==> src/rtl/mem_arbiter.sv <==
// Two-port (fetch + data) to single-port memory arbiter with fixed read latency.
// Data wins collisions unless it won the previous grant; ready pulses carry registered read data.
//
// state | meaning
// IDLE  | no access in flight; arbitrate and latch the winner's request
// ISSUE | m_en strobe for the latched access
// WAIT  | count down the memory read latency, capture m_rdata on the last count
// DONE  | one-cycle ready pulse to the selected port
module mem_arbiter #(
    parameter int ADDR_W  = 16,
    parameter int DATA_W  = 16,
    parameter int MEM_LAT = 1
) (
    input  logic              clk,
    input  logic              reset,
    input  logic              if_req,
    input  logic [ADDR_W-1:0] if_addr,
    output logic              if_ready,
    output logic [DATA_W-1:0] if_rdata,
    input  logic              d_req,
    input  logic              d_we,
    input  logic [ADDR_W-1:0] d_addr,
    input  logic [DATA_W-1:0] d_wdata,
    output logic              d_ready,
    output logic [DATA_W-1:0] d_rdata,
    output logic              m_en,
    output logic              m_we,
    output logic [ADDR_W-1:0] m_addr,
    output logic [DATA_W-1:0] m_wdata,
    input  logic [DATA_W-1:0] m_rdata,
    output logic              busy,
    output logic [15:0]       conflicts
);

    typedef enum logic [1:0] {S_IDLE, S_ISSUE, S_WAIT, S_DONE} state_t;

    localparam logic [3:0] LAT = 4'(MEM_LAT);

    state_t            r_state;
    state_t            w_next;
    logic              r_sel;
    logic              r_last_d;
    logic              r_we;
    logic [3:0]        r_cnt;
    logic [ADDR_W-1:0] r_m_addr;
    logic [DATA_W-1:0] r_m_wdata;
    logic [DATA_W-1:0] r_if_rdata;
    logic [DATA_W-1:0] r_d_rdata;
    logic [15:0]       r_conflicts;
    logic              w_any_req;
    logic              w_grant_d;
    logic              w_both_req;

    assign w_any_req  = if_req | d_req;
    assign w_both_req = if_req & d_req;
    assign w_grant_d  = d_req & ~(if_req & r_last_d);

    always_ff @(posedge clk or negedge reset) begin
        if (!reset) begin
            r_state <= S_IDLE;
        end else begin
            r_state <= w_next;
        end
    end

    always_comb begin
        w_next = r_state;
        case (r_state)
            S_IDLE:  if (w_any_req) w_next = S_ISSUE;
            S_ISSUE: w_next = r_we ? S_DONE : S_WAIT;
            S_WAIT:  if (r_cnt == 4'd1) w_next = S_DONE;
            S_DONE:  w_next = S_IDLE;
            default: w_next = S_IDLE;
        endcase
    end

    always_comb begin
        m_en     = (r_state == S_ISSUE);
        m_we     = (r_state == S_ISSUE) & r_we;
        busy     = (r_state != S_IDLE);
        if_ready = (r_state == S_DONE) & ~r_sel;
        d_ready  = (r_state == S_DONE) & r_sel;
    end

    always_ff @(posedge clk or negedge reset) begin
        if (!reset) begin
            r_sel       <= 1'b0;
            r_last_d    <= 1'b0;
            r_we        <= 1'b0;
            r_cnt       <= 4'd0;
            r_m_addr    <= '0;
            r_m_wdata   <= '0;
            r_if_rdata  <= '0;
            r_d_rdata   <= '0;
            r_conflicts <= 16'd0;
        end else begin
            if (r_state == S_IDLE && w_both_req && r_conflicts != 16'hFFFF) begin
                r_conflicts <= r_conflicts + 16'd1;
            end
            case (r_state)
                S_IDLE: begin
                    if (w_any_req) begin
                        r_sel    <= w_grant_d;
                        r_last_d <= w_grant_d;
                        r_we     <= w_grant_d & d_we;
                        r_m_addr <= w_grant_d ? d_addr : if_addr;
                        // fetches carry no write data, so the last store data is kept
                        if (w_grant_d) r_m_wdata <= d_wdata;
                    end
                end
                S_ISSUE: begin
                    if (!r_we) r_cnt <= LAT;
                end
                S_WAIT: begin
                    r_cnt <= r_cnt - 4'd1;
                    if (r_cnt == 4'd1) begin
                        if (r_sel) r_d_rdata  <= m_rdata;
                        else       r_if_rdata <= m_rdata;
                    end
                end
                default: ;
            endcase
        end
    end

    assign m_addr    = r_m_addr;
    assign m_wdata   = r_m_wdata;
    assign if_rdata  = r_if_rdata;
    assign d_rdata   = r_d_rdata;
    assign conflicts = r_conflicts;

endmodule

==> config.mk <==
export PLATFORM = ihp-sg13g2
export DESIGN_NAME = mem_arbiter
export DESIGN_NICKNAME = d
export VERILOG_FILES = /design/src/rtl/mem_arbiter.sv
export SDC_FILE = /design/constraint.sdc
export NUM_CORES = 1
export LEC_CHECK = 0
export BUFFER_PORTS_ARGS = -buffer_cell sg13g2_buf_2
export CORE_ASPECT_RATIO = 1.2
export CORE_MARGIN = 20
export CORE_UTILIZATION = 50
export DETAILED_ROUTE_END_ITERATION = 12
export GPL_ROUTABILITY_DRIVEN = 0
export MAX_ROUTING_LAYER = Metal4
export PLACE_DENSITY_LB_ADDON = 0.08
export SLEW_MARGIN = 10
export SYNTH_ARGS = -nofsm -noshare
export SYNTH_HDL_FRONTEND = slang
export SYNTH_SLANG_ARGS = --single-unit
==> constraint.sdc <==
create_clock -name clk -period 1.3 [get_ports clk]
set_input_delay 0.325 -clock clk [delete_from_list [all_inputs] [get_ports clk]]
set_output_delay 0.325 -clock clk [all_outputs]
set_load 0.02 [all_outputs]
### Yosys cells after proc, flatten, opt, wreduce, memory -nomap -nowiden

Index checks and enable logic that the tools add are counted.

* register bits after elaboration: 88
* memory bits (read-only): 0
* logic and storage cells: 47
* memories kept: 0
* latch bits: 0
* bits in writable memories: 0

* equal/unequal tests: 8
* bitwise logic cells: 10
* div/mod/pow operators: 0
* muxes and demuxes: 7
* shift operators: 0
* $add $sub $neg: 2
* $mul: 0
* order comparisons: 0
* reductions and logical operators: 11

Operators by type and width (count)
* adder 16 x 1 -> 16 bit, second input constant: 1
* two-way mux 16 bit: 1
* inequality test 16 bit, second input constant: 1
* AND reduction 3 bit: 3
* case mux 2 bit (4 select lines): 1
* case mux 4 bit (2 select lines): 1
* AND 1 bit: 7
* inequality test 2 bit, second input constant: 3
* AND reduction 2 bit: 3
* == test 2 bit, second input constant: 2
* == test 4 x 1 -> 1 bit, second input constant: 1
* two-way mux 2 bit: 2
* two-way mux 4 bit: 1
* nonzero test 2 bit: 2
* subtractor 4 x 1 -> 4 bit, second input constant: 1
* == test 2 x 1 -> 1 bit, second input constant: 1
* logical AND 1 bit: 2
* logical NOT 2 bit: 1
* NOT 1 bit: 2
* two-way mux 1 bit: 1
* bitwise OR 1 bit: 1

### Logic depth before layout (Yosys ltp)

Gate-level depths: netlist (run 1).

* depth in word-level cells: 4
* depth in mapped cells: 7
* mapped depth without buffers: 5

### Worst setup path after synthesis (run 1)

No wires, ideal clock.

* path kind: in2reg
* start: input port d_req
* end: register r_m_addr[10] (netlist: m_addr[10])
* slack: 0.121 ns
* cell stages on the path: 6
* library setup time: 0.122 ns
* data arrival time: 1.057 ns
* path buffers: 2
* cells stage by stage: inv_1 a21oi_1 buf_2 buf_1 mux2_1 mux2_1

* word-level cells in the longest chain between the ends: 2

Ends and longest elaborated chain
* start: declaration: RTL line 20 `input logic d_req,`
* AND 1 bit or bitwise OR 1 bit (tied branches): RTL line 56, 54
* two-way mux 16 bit or AND reduction 2 bit (tied branches)
* end signal: assignment: RTL line 106 `r_m_addr <= w_grant_d ? d_addr : if_addr;`
* end: declaration: RTL line 45 `logic [ADDR_W-1:0] r_m_addr;`

Several ways; a longest one is shown, not always the timed one.
A chain may end at the register's enable or synchronous reset.

### Worst setup path after layout (run 1)

* start: register r_state[0]
* end: output port m_we

* word-level cells in the longest chain between the ends: 2

Ends and longest elaborated chain
* start: declaration: RTL line 39 `state_t r_state;`
* start signal: assignment: RTL line 62 `r_state <= w_next;`
* == test 2 x 1 -> 1 bit: RTL line 79 `m_we = (r_state == S_ISSUE) & r_we;`
* AND 1 bit: RTL line 79
* end: declaration: RTL line 27 `output logic m_we,`

No other way between the ends.

==> flow_summary_export.csv, run 1 <==
group,metric,value,unit
run_status,status,"complete, but fails checks",
run_status,violations,"fanout limit",
final_layout,synthToLayoutAreaGrowth,29.3,%
timing,fanout_violations,1,
global_route,antenna_found_initial,0,
floorplanning,core_area,0.0134,mm2
min_path,min_path_type,"in -> reg",
timing,layout_min_cycle_time,1.23,ns
synthesis,syn_area,0.00696,mm2
setup_path,cp-start-kind,"flop",
drt,drt_pass1_iterations,4,
pwr,switching_power,2.68,mW
timing,maxSlewViolCount,0,
drt,post-route-drc-count,0,
drt,via_count,2711,
place,pre_cts_ws,0.0333,ns
pwr,power.share.sequential,54.7,%
timing,setup_viol,0,
synthesis,synth_cell_types,30,
pwr,pwr-share-comb,29.9,%
floorplanning,die_w,148,um
synthesis,synth_seq_area_share,62.0,%
final_layout,postLayoutCoreUtil,67.1,%
pwr,design_power_total,10.5,mW
final_layout,nets,554,
drt,wl_per_cell,28.4,um
clock_network,tritoncts,"done",
pwr,switching_share,25.6,%
setup_path,crit_chain,"inv_2 -> nor2_2 -> nand2_1 -> inv_2 -> buf_8",
final_layout,final_common_cell,"buf_2",
final_layout,diodes,0,
setup_path,cp_max_fo,6,
setup_path,cp_slowest_cell,"dfrbpq_2",
timing,rsz0062_at_grt,"false",
setup_path,arrival,0.90,ns
global_route,overflow,0,
synthesis,yosys_register_bits,88,
clock_network,cts_max_level,4,
clock_network,clk_latency,0.33,ns
floorplanning,die_area,0.0250,mm2
global_route,grt_start_max_net_pins,17,
setup_path,cp-end-kind,"output port",
place,dp_hpwl,11.4,mm
setup_path,cpPeakStageDelay,0.22,ns
place,io_buffers,153,
setup_path,crit_required,0.98,ns
final_layout,layout-drive-gt1-share,39.3,%
pwr,vdd_ir_drop_max,15700,uV
setup_path,crit_top_cell,"inv_2",
timing,setup_slack,0.0745,ns
pwr,power_density,1160,mW/mm2
timing,min_period_over_period,94.3,%
synthesis,synthFlopType,"dfrbpq_1",
global_route,grt_pass1_wl,20.7,mm
synthesis,syn_inst,289,
final_layout,layout_common_cells,"buf_2, dfrbpq_1, mux2_1",
timing,finalSetupTns,0,ns
clock_network,cts_root_buf,"buf_4",
synthesis,ys_warn_count,1,
floorplanning,io_pins,154,
drt,ant_nets,0,
drt,vias_per_cell,5.52,
timing,slew_headroom,89.3,%
global_route,grt_pass1_vias,2994,
clock_network,clk_pin_slew,0.03,ns
timing,fmax,816,MHz
run,max_cap_viol_count,0,
floorplanning,die_h,169,um
floorplanning,well_tap_count,0,
clock_network,clkSinkCount,88,
pwr,internal_power,7.79,mW
global_route,grtUsageTotal,10.6,%
synthesis,postSynthAreaPerCell,24.1,um2
drt,drt_iter0_markers,103,
drt,routed_wl,13.9,mm
pwr,leakagePower,341,nW
timing,worst_pin_slew,0.267,ns
clock_network,clockBufferDepth,2,
synthesis,synth.net_count,358,
pwr,clkPwrFrac,15.4,%
floorplanning,num_rows,33,
floorplanning,start_util,51.9,%
timing,skew,0.00417,ns
clock_network,hold_buffers,0,
timing,hold_viol,0,
clock_network,cts_inserted_buffers,17,
setup_path,criticalPathCategory,"reg -> out",
## per-stage QoR
step                hold WS (ns)  cell area, um2  std cells
detailed placement         0.300            8510        465
finish                     0.162            9000        491
CTS                        0.149            8950        490
global placement           0.296            8510        465
floorplan                  0.295            6960        289
global route               0.123            9000        491
## Yosys cell counts (all sizes together), types with 2 or more instances
library cell	instances	share of area, %
dfrbpq	88	62
mux2	82	21
nor2	15	1.6
nand2	14	1.5
buf	13	1.9
a21oi	10	1.3
o21ai	9	1.2
and2	8	1.0
inv	7	0.57
nand3	7	0.91
nand4	7	1.1
xnor2	7	1.5
nor4	4	1.1
nand2b	3	0.39
a221oi	2	0.42
and4	2	0.42
nor2b	2	0.26
nor3	2	0.26
xor2	2	0.42
## timing repair
action	4_1_cts	5_1_grt
hold endpoints to repair	0	0
endpoints found under the setup margin	1	5
resized for setup	4	5
setup buffers	0	1
## final timing paths
check / startpoint / endpoint / slack [ns] / depth (start not counted)
min in group asynchronous: reset / m_wdata[0] / 0.24 / 1
worst max-delay path: r_state[0] / m_we / 0.07 / 5
worst min register to register: conflicts[10] / conflicts[10] / 0.31 / 1
worst min-delay path: d_we / r_we / 0.16 / 3
max in group asynchronous: reset / m_wdata[10] / 0.63 / 3
worst max register to register: r_state[0] / m_addr[7] / 0.13 / 5
## sequential cells by signal, indices dropped and copies added (netlist names)
register / count
d_rdata: 16
m_addr: 16
r_state: 2
if_rdata: 16
r_cnt: 4
r_we: 1
conflicts: 16
m_wdata: 16
r_last_d: 1
## logic make-up (layout without fill, tap and decap cells)
group	count (synthesis)	count (layout)	share of synthesized area, %
flip-flops	88	88	62.0
multiplexers	82	82	21.4
AND/OR/NAND/NOR	68	68	9.26
AO/OA/AOI/OAI	22	22	3.05
buffers and inverters	20	222	2.48
XOR/XNOR	9	9	1.88
## power groups by stage
| stage | clock network, mW | registers [mW] | logic, mW |
|---|---|---|---|
| after floorplan | 0 | 6.28 | 1.31 |
| after global placement | 0 | 5.75 | 3.08 |
| after detailed placement | 0 | 5.77 | 3.14 |
| after CTS | 1.66 | 5.75 | 3.15 |
| after global routing | 1.77 | 5.84 | 3.36 |
| final | 1.61 | 5.73 | 3.13 |
## critical path, delay by kind of cell (launching register included)
kind | cells | cell delay [ns]
buffers and inverters | 3 | 0.19
flip-flops | 1 | 0.22
AND/OR/NAND/NOR | 2 | 0.16
## metal layers
layer / routed length (um) / GRT usage [%] / part of all wire [%]
Metal2: 7630 / 19.2 / 55
Metal3: 6200 / 12.2 / 45
Metal4: 97 / 0 / 0.70
Metal5: 0 / - / 0
## area by class of cell
class,instances,area (um2)
inverters,7,43.5
clock inverters,8,43.5
clock buffers,17,392
flip-flops and latches,88,4310
fillers,642,4420
repair buffers,190,1720
multi-input cells,181,2480
Power figures use the tool's default switching activity.
==> inputs of run 2 (changes only) <==
--- a/config.mk
+++ b/config.mk
@@ -13,6 +13,7 @@
 export GPL_ROUTABILITY_DRIVEN = 0
 export MAX_ROUTING_LAYER = Metal4
 export PLACE_DENSITY_LB_ADDON = 0.08
+export RECOVER_POWER = 50
 export SLEW_MARGIN = 10
 export SYNTH_ARGS = -nofsm -noshare
 export SYNTH_HDL_FRONTEND = slang
==> run 2 against run 1 <==
  * The run still ends with fanout limit unresolved
  * Maximum frequency hardly changed
  * Non-clock buffer count did not move
  * Final area is 1.0% lower
  * Wire length shrank 0.52%
  * First-iteration DRC count grew 5.8%
  * Critical path depth is the same
  * Via count increased by 1.0%
  * Register-to-register slack barely moved
  * Final cell count unchanged
  * Flip-flop and latch count stayed put
  * Power shrank 1.1%
  * Sequential power barely moved
==> flow_summary_export.csv, run 2 (synthesis gave the netlist of run 1 again) <==
group,metric,value,unit
run_status,status,"complete, but fails checks",
run_status,violations,"fanout limit",
final_layout,synthToLayoutAreaGrowth,28.0,%
final_layout,diodes,0,
setup_path,crit_chain,"inv_2 -> nor2_2 -> nand2_1 -> inv_2 -> buf_8",
clock_network,cts_max_level,4,
setup_path,cp_max_fo,6,
setup_path,cpPeakStageDelay,0.22,ns
floorplanning,well_tap_count,0,
timing,layout_min_cycle_time,1.23,ns
setup_path,cpLargestDelayFamily,"flip-flops",
setup_path,cp-end-kind,"output port",
setup_path,criticalPathCategory,"reg -> out",
clock_network,tritoncts,"done",
global_route,overflow,0,
floorplanning,die_w,148,um
place,io_buffers,153,
min_path,min_path_type,"in -> reg",
final_layout,nets,554,
floorplanning,num_rows,33,
drt,drt_pass1_iterations,4,
clock_network,cts_root_buf,"buf_4",
setup_path,startpoint,"r_state[0]",
place,pre_cts_ws,0.0333,ns
clock_network,clk_pin_slew,0.03,ns
drt,via_count,2738,
drt,routed_wl,13.9,mm
final_layout,postLayoutCoreUtil,66.4,%
clock_network,clkSinkCount,88,
timing,skew,0.00398,ns
final_layout,n_fill_cell,657,
pwr,vdd_ir_drop_max,17800,uV
global_route,grt_pass1_vias,2994,
floorplanning,start_util,51.9,%
timing,setup_viol,0,
floorplanning,die_area,0.0250,mm2
drt,routed-wl-metal4,128,um
timing,setup_slack,0.0745,ns
run,max_cap_viol_count,0,
clock_network,hold_buffers,0,
clock_network,clk_latency,0.33,ns
floorplanning,die_h,169,um
timing,finalSetupTns,0,ns
timing,rsz0062_at_grt,"false",
drt,metal3_wirelength,6.17,mm
pwr,design_power_total,10.4,mW
pwr,leakagePower,341,nW
floorplanning,core_area,0.0134,mm2
setup_path,worst-path-buf-inv,3,
place,dp_hpwl,11.4,mm
drt,drt_iter0_markers,109,
global_route,grt_start_max_net_pins,17,
setup_path,cp-start-kind,"flop",
global_route,grtUsageTotal,10.6,%
setup_path,arrival,0.90,ns
drt,post-route-drc-count,0,
final_layout,layout-drive-gt1-share,30.8,%
drt,ant_nets,0,
final_layout,layout_common_cells,"buf_2, dfrbpq_1, mux2_1",
timing,fmax,816,MHz
drt,wl_per_cell,28.2,um
setup_path,crit_required,0.98,ns
timing,min_period_over_period,94.3,%
setup_path,r2r-start,"r_state[0]",
floorplanning,io_pins,154,
timing,fanout_violations,1,
timing,maxSlewViolCount,0,
drt,vias_per_cell,5.58,
drt,wl_metal2,7.55,mm
pwr,power_density,1160,mW/mm2
global_route,grt_pass1_wl,20.7,mm
timing,worst_pin_slew,0.266,ns
clock_network,clockBufferDepth,2,
clock_network,cts_inserted_buffers,17,
setup_path,cp_slowest_cell,"dfrbpq_2",
timing,hold_viol,0,
min_path,hp-start,"d_we",
timing,slew_headroom,89.4,%
timing,hold_slack,0.163,ns
setup_path,crit_top_cell,"inv_2",
final_layout,final_common_cell,"buf_2",
global_route,antenna_found_initial,0,
run 2: cell types whose count changed in the layout (fill, tap and decap cells not counted):
cell / previous run / this run
buf_1: 24 / 66
buf_2: 163 / 122
buf_8: 19 / 18
run 2: layout make-up:
type | count | area (um2) | area share (%)
Multi-Input combinational cell | 181 | 2480 | 27.8
Clock buffer | 17 | 392 | 4.40
Inverter | 7 | 43.5 | 0.489
Sequential cell | 88 | 4310 | 48.5
Clock inverter | 8 | 43.5 | 0.489
Timing Repair Buffer | 190 | 1630 | 18.3
run 2: worst paths after layout:
kind                                  to  cells past startpoint  slack [ns]
min in group asynchronous     m_wdata[2]                      1        0.30
max reg2reg                    m_addr[7]                      5        0.12
min                                 r_we                      3        0.16
max                                 m_we                      5        0.07
min reg2reg                conflicts[15]                      1        0.31
max in group asynchronous   conflicts[1]                      3        0.50
run 2: power by group:
group          internal, mW  switching, mW
Clock                 0.946          0.672
Sequential             5.29          0.433
Combinational          1.45           1.58
run 2: layer usage:
layer	up-vias	part of all wire, %	GRT usage (%)
Metal1	1495	-	-
Metal2	1211	55	19.2
Metal3	32	45	12.2
Metal4	0	0.92	0
Metal5	-	0	-
run 2: worst reg2reg max path: stages, from the launching register on:
cell	delay, ns
dfrbpq_2	0.21
nor2_2	0.10
inv_2	0.10
nor2_1	0.19
buf_1	0.25
mux2_1	0.21
run 2: metrics by stage:
step | area, um2 | std cells
detailed placement | 8510 | 465
CTS | 8950 | 490
floorplan | 6960 | 289
global route | 8910 | 491
global placement | 8510 | 465
finish | 8910 | 491
run 2: repair_timing:
item,in CTS,in global routing
setup buffers,0,1
resized for setup,4,5
endpoints found under the setup margin,1,5
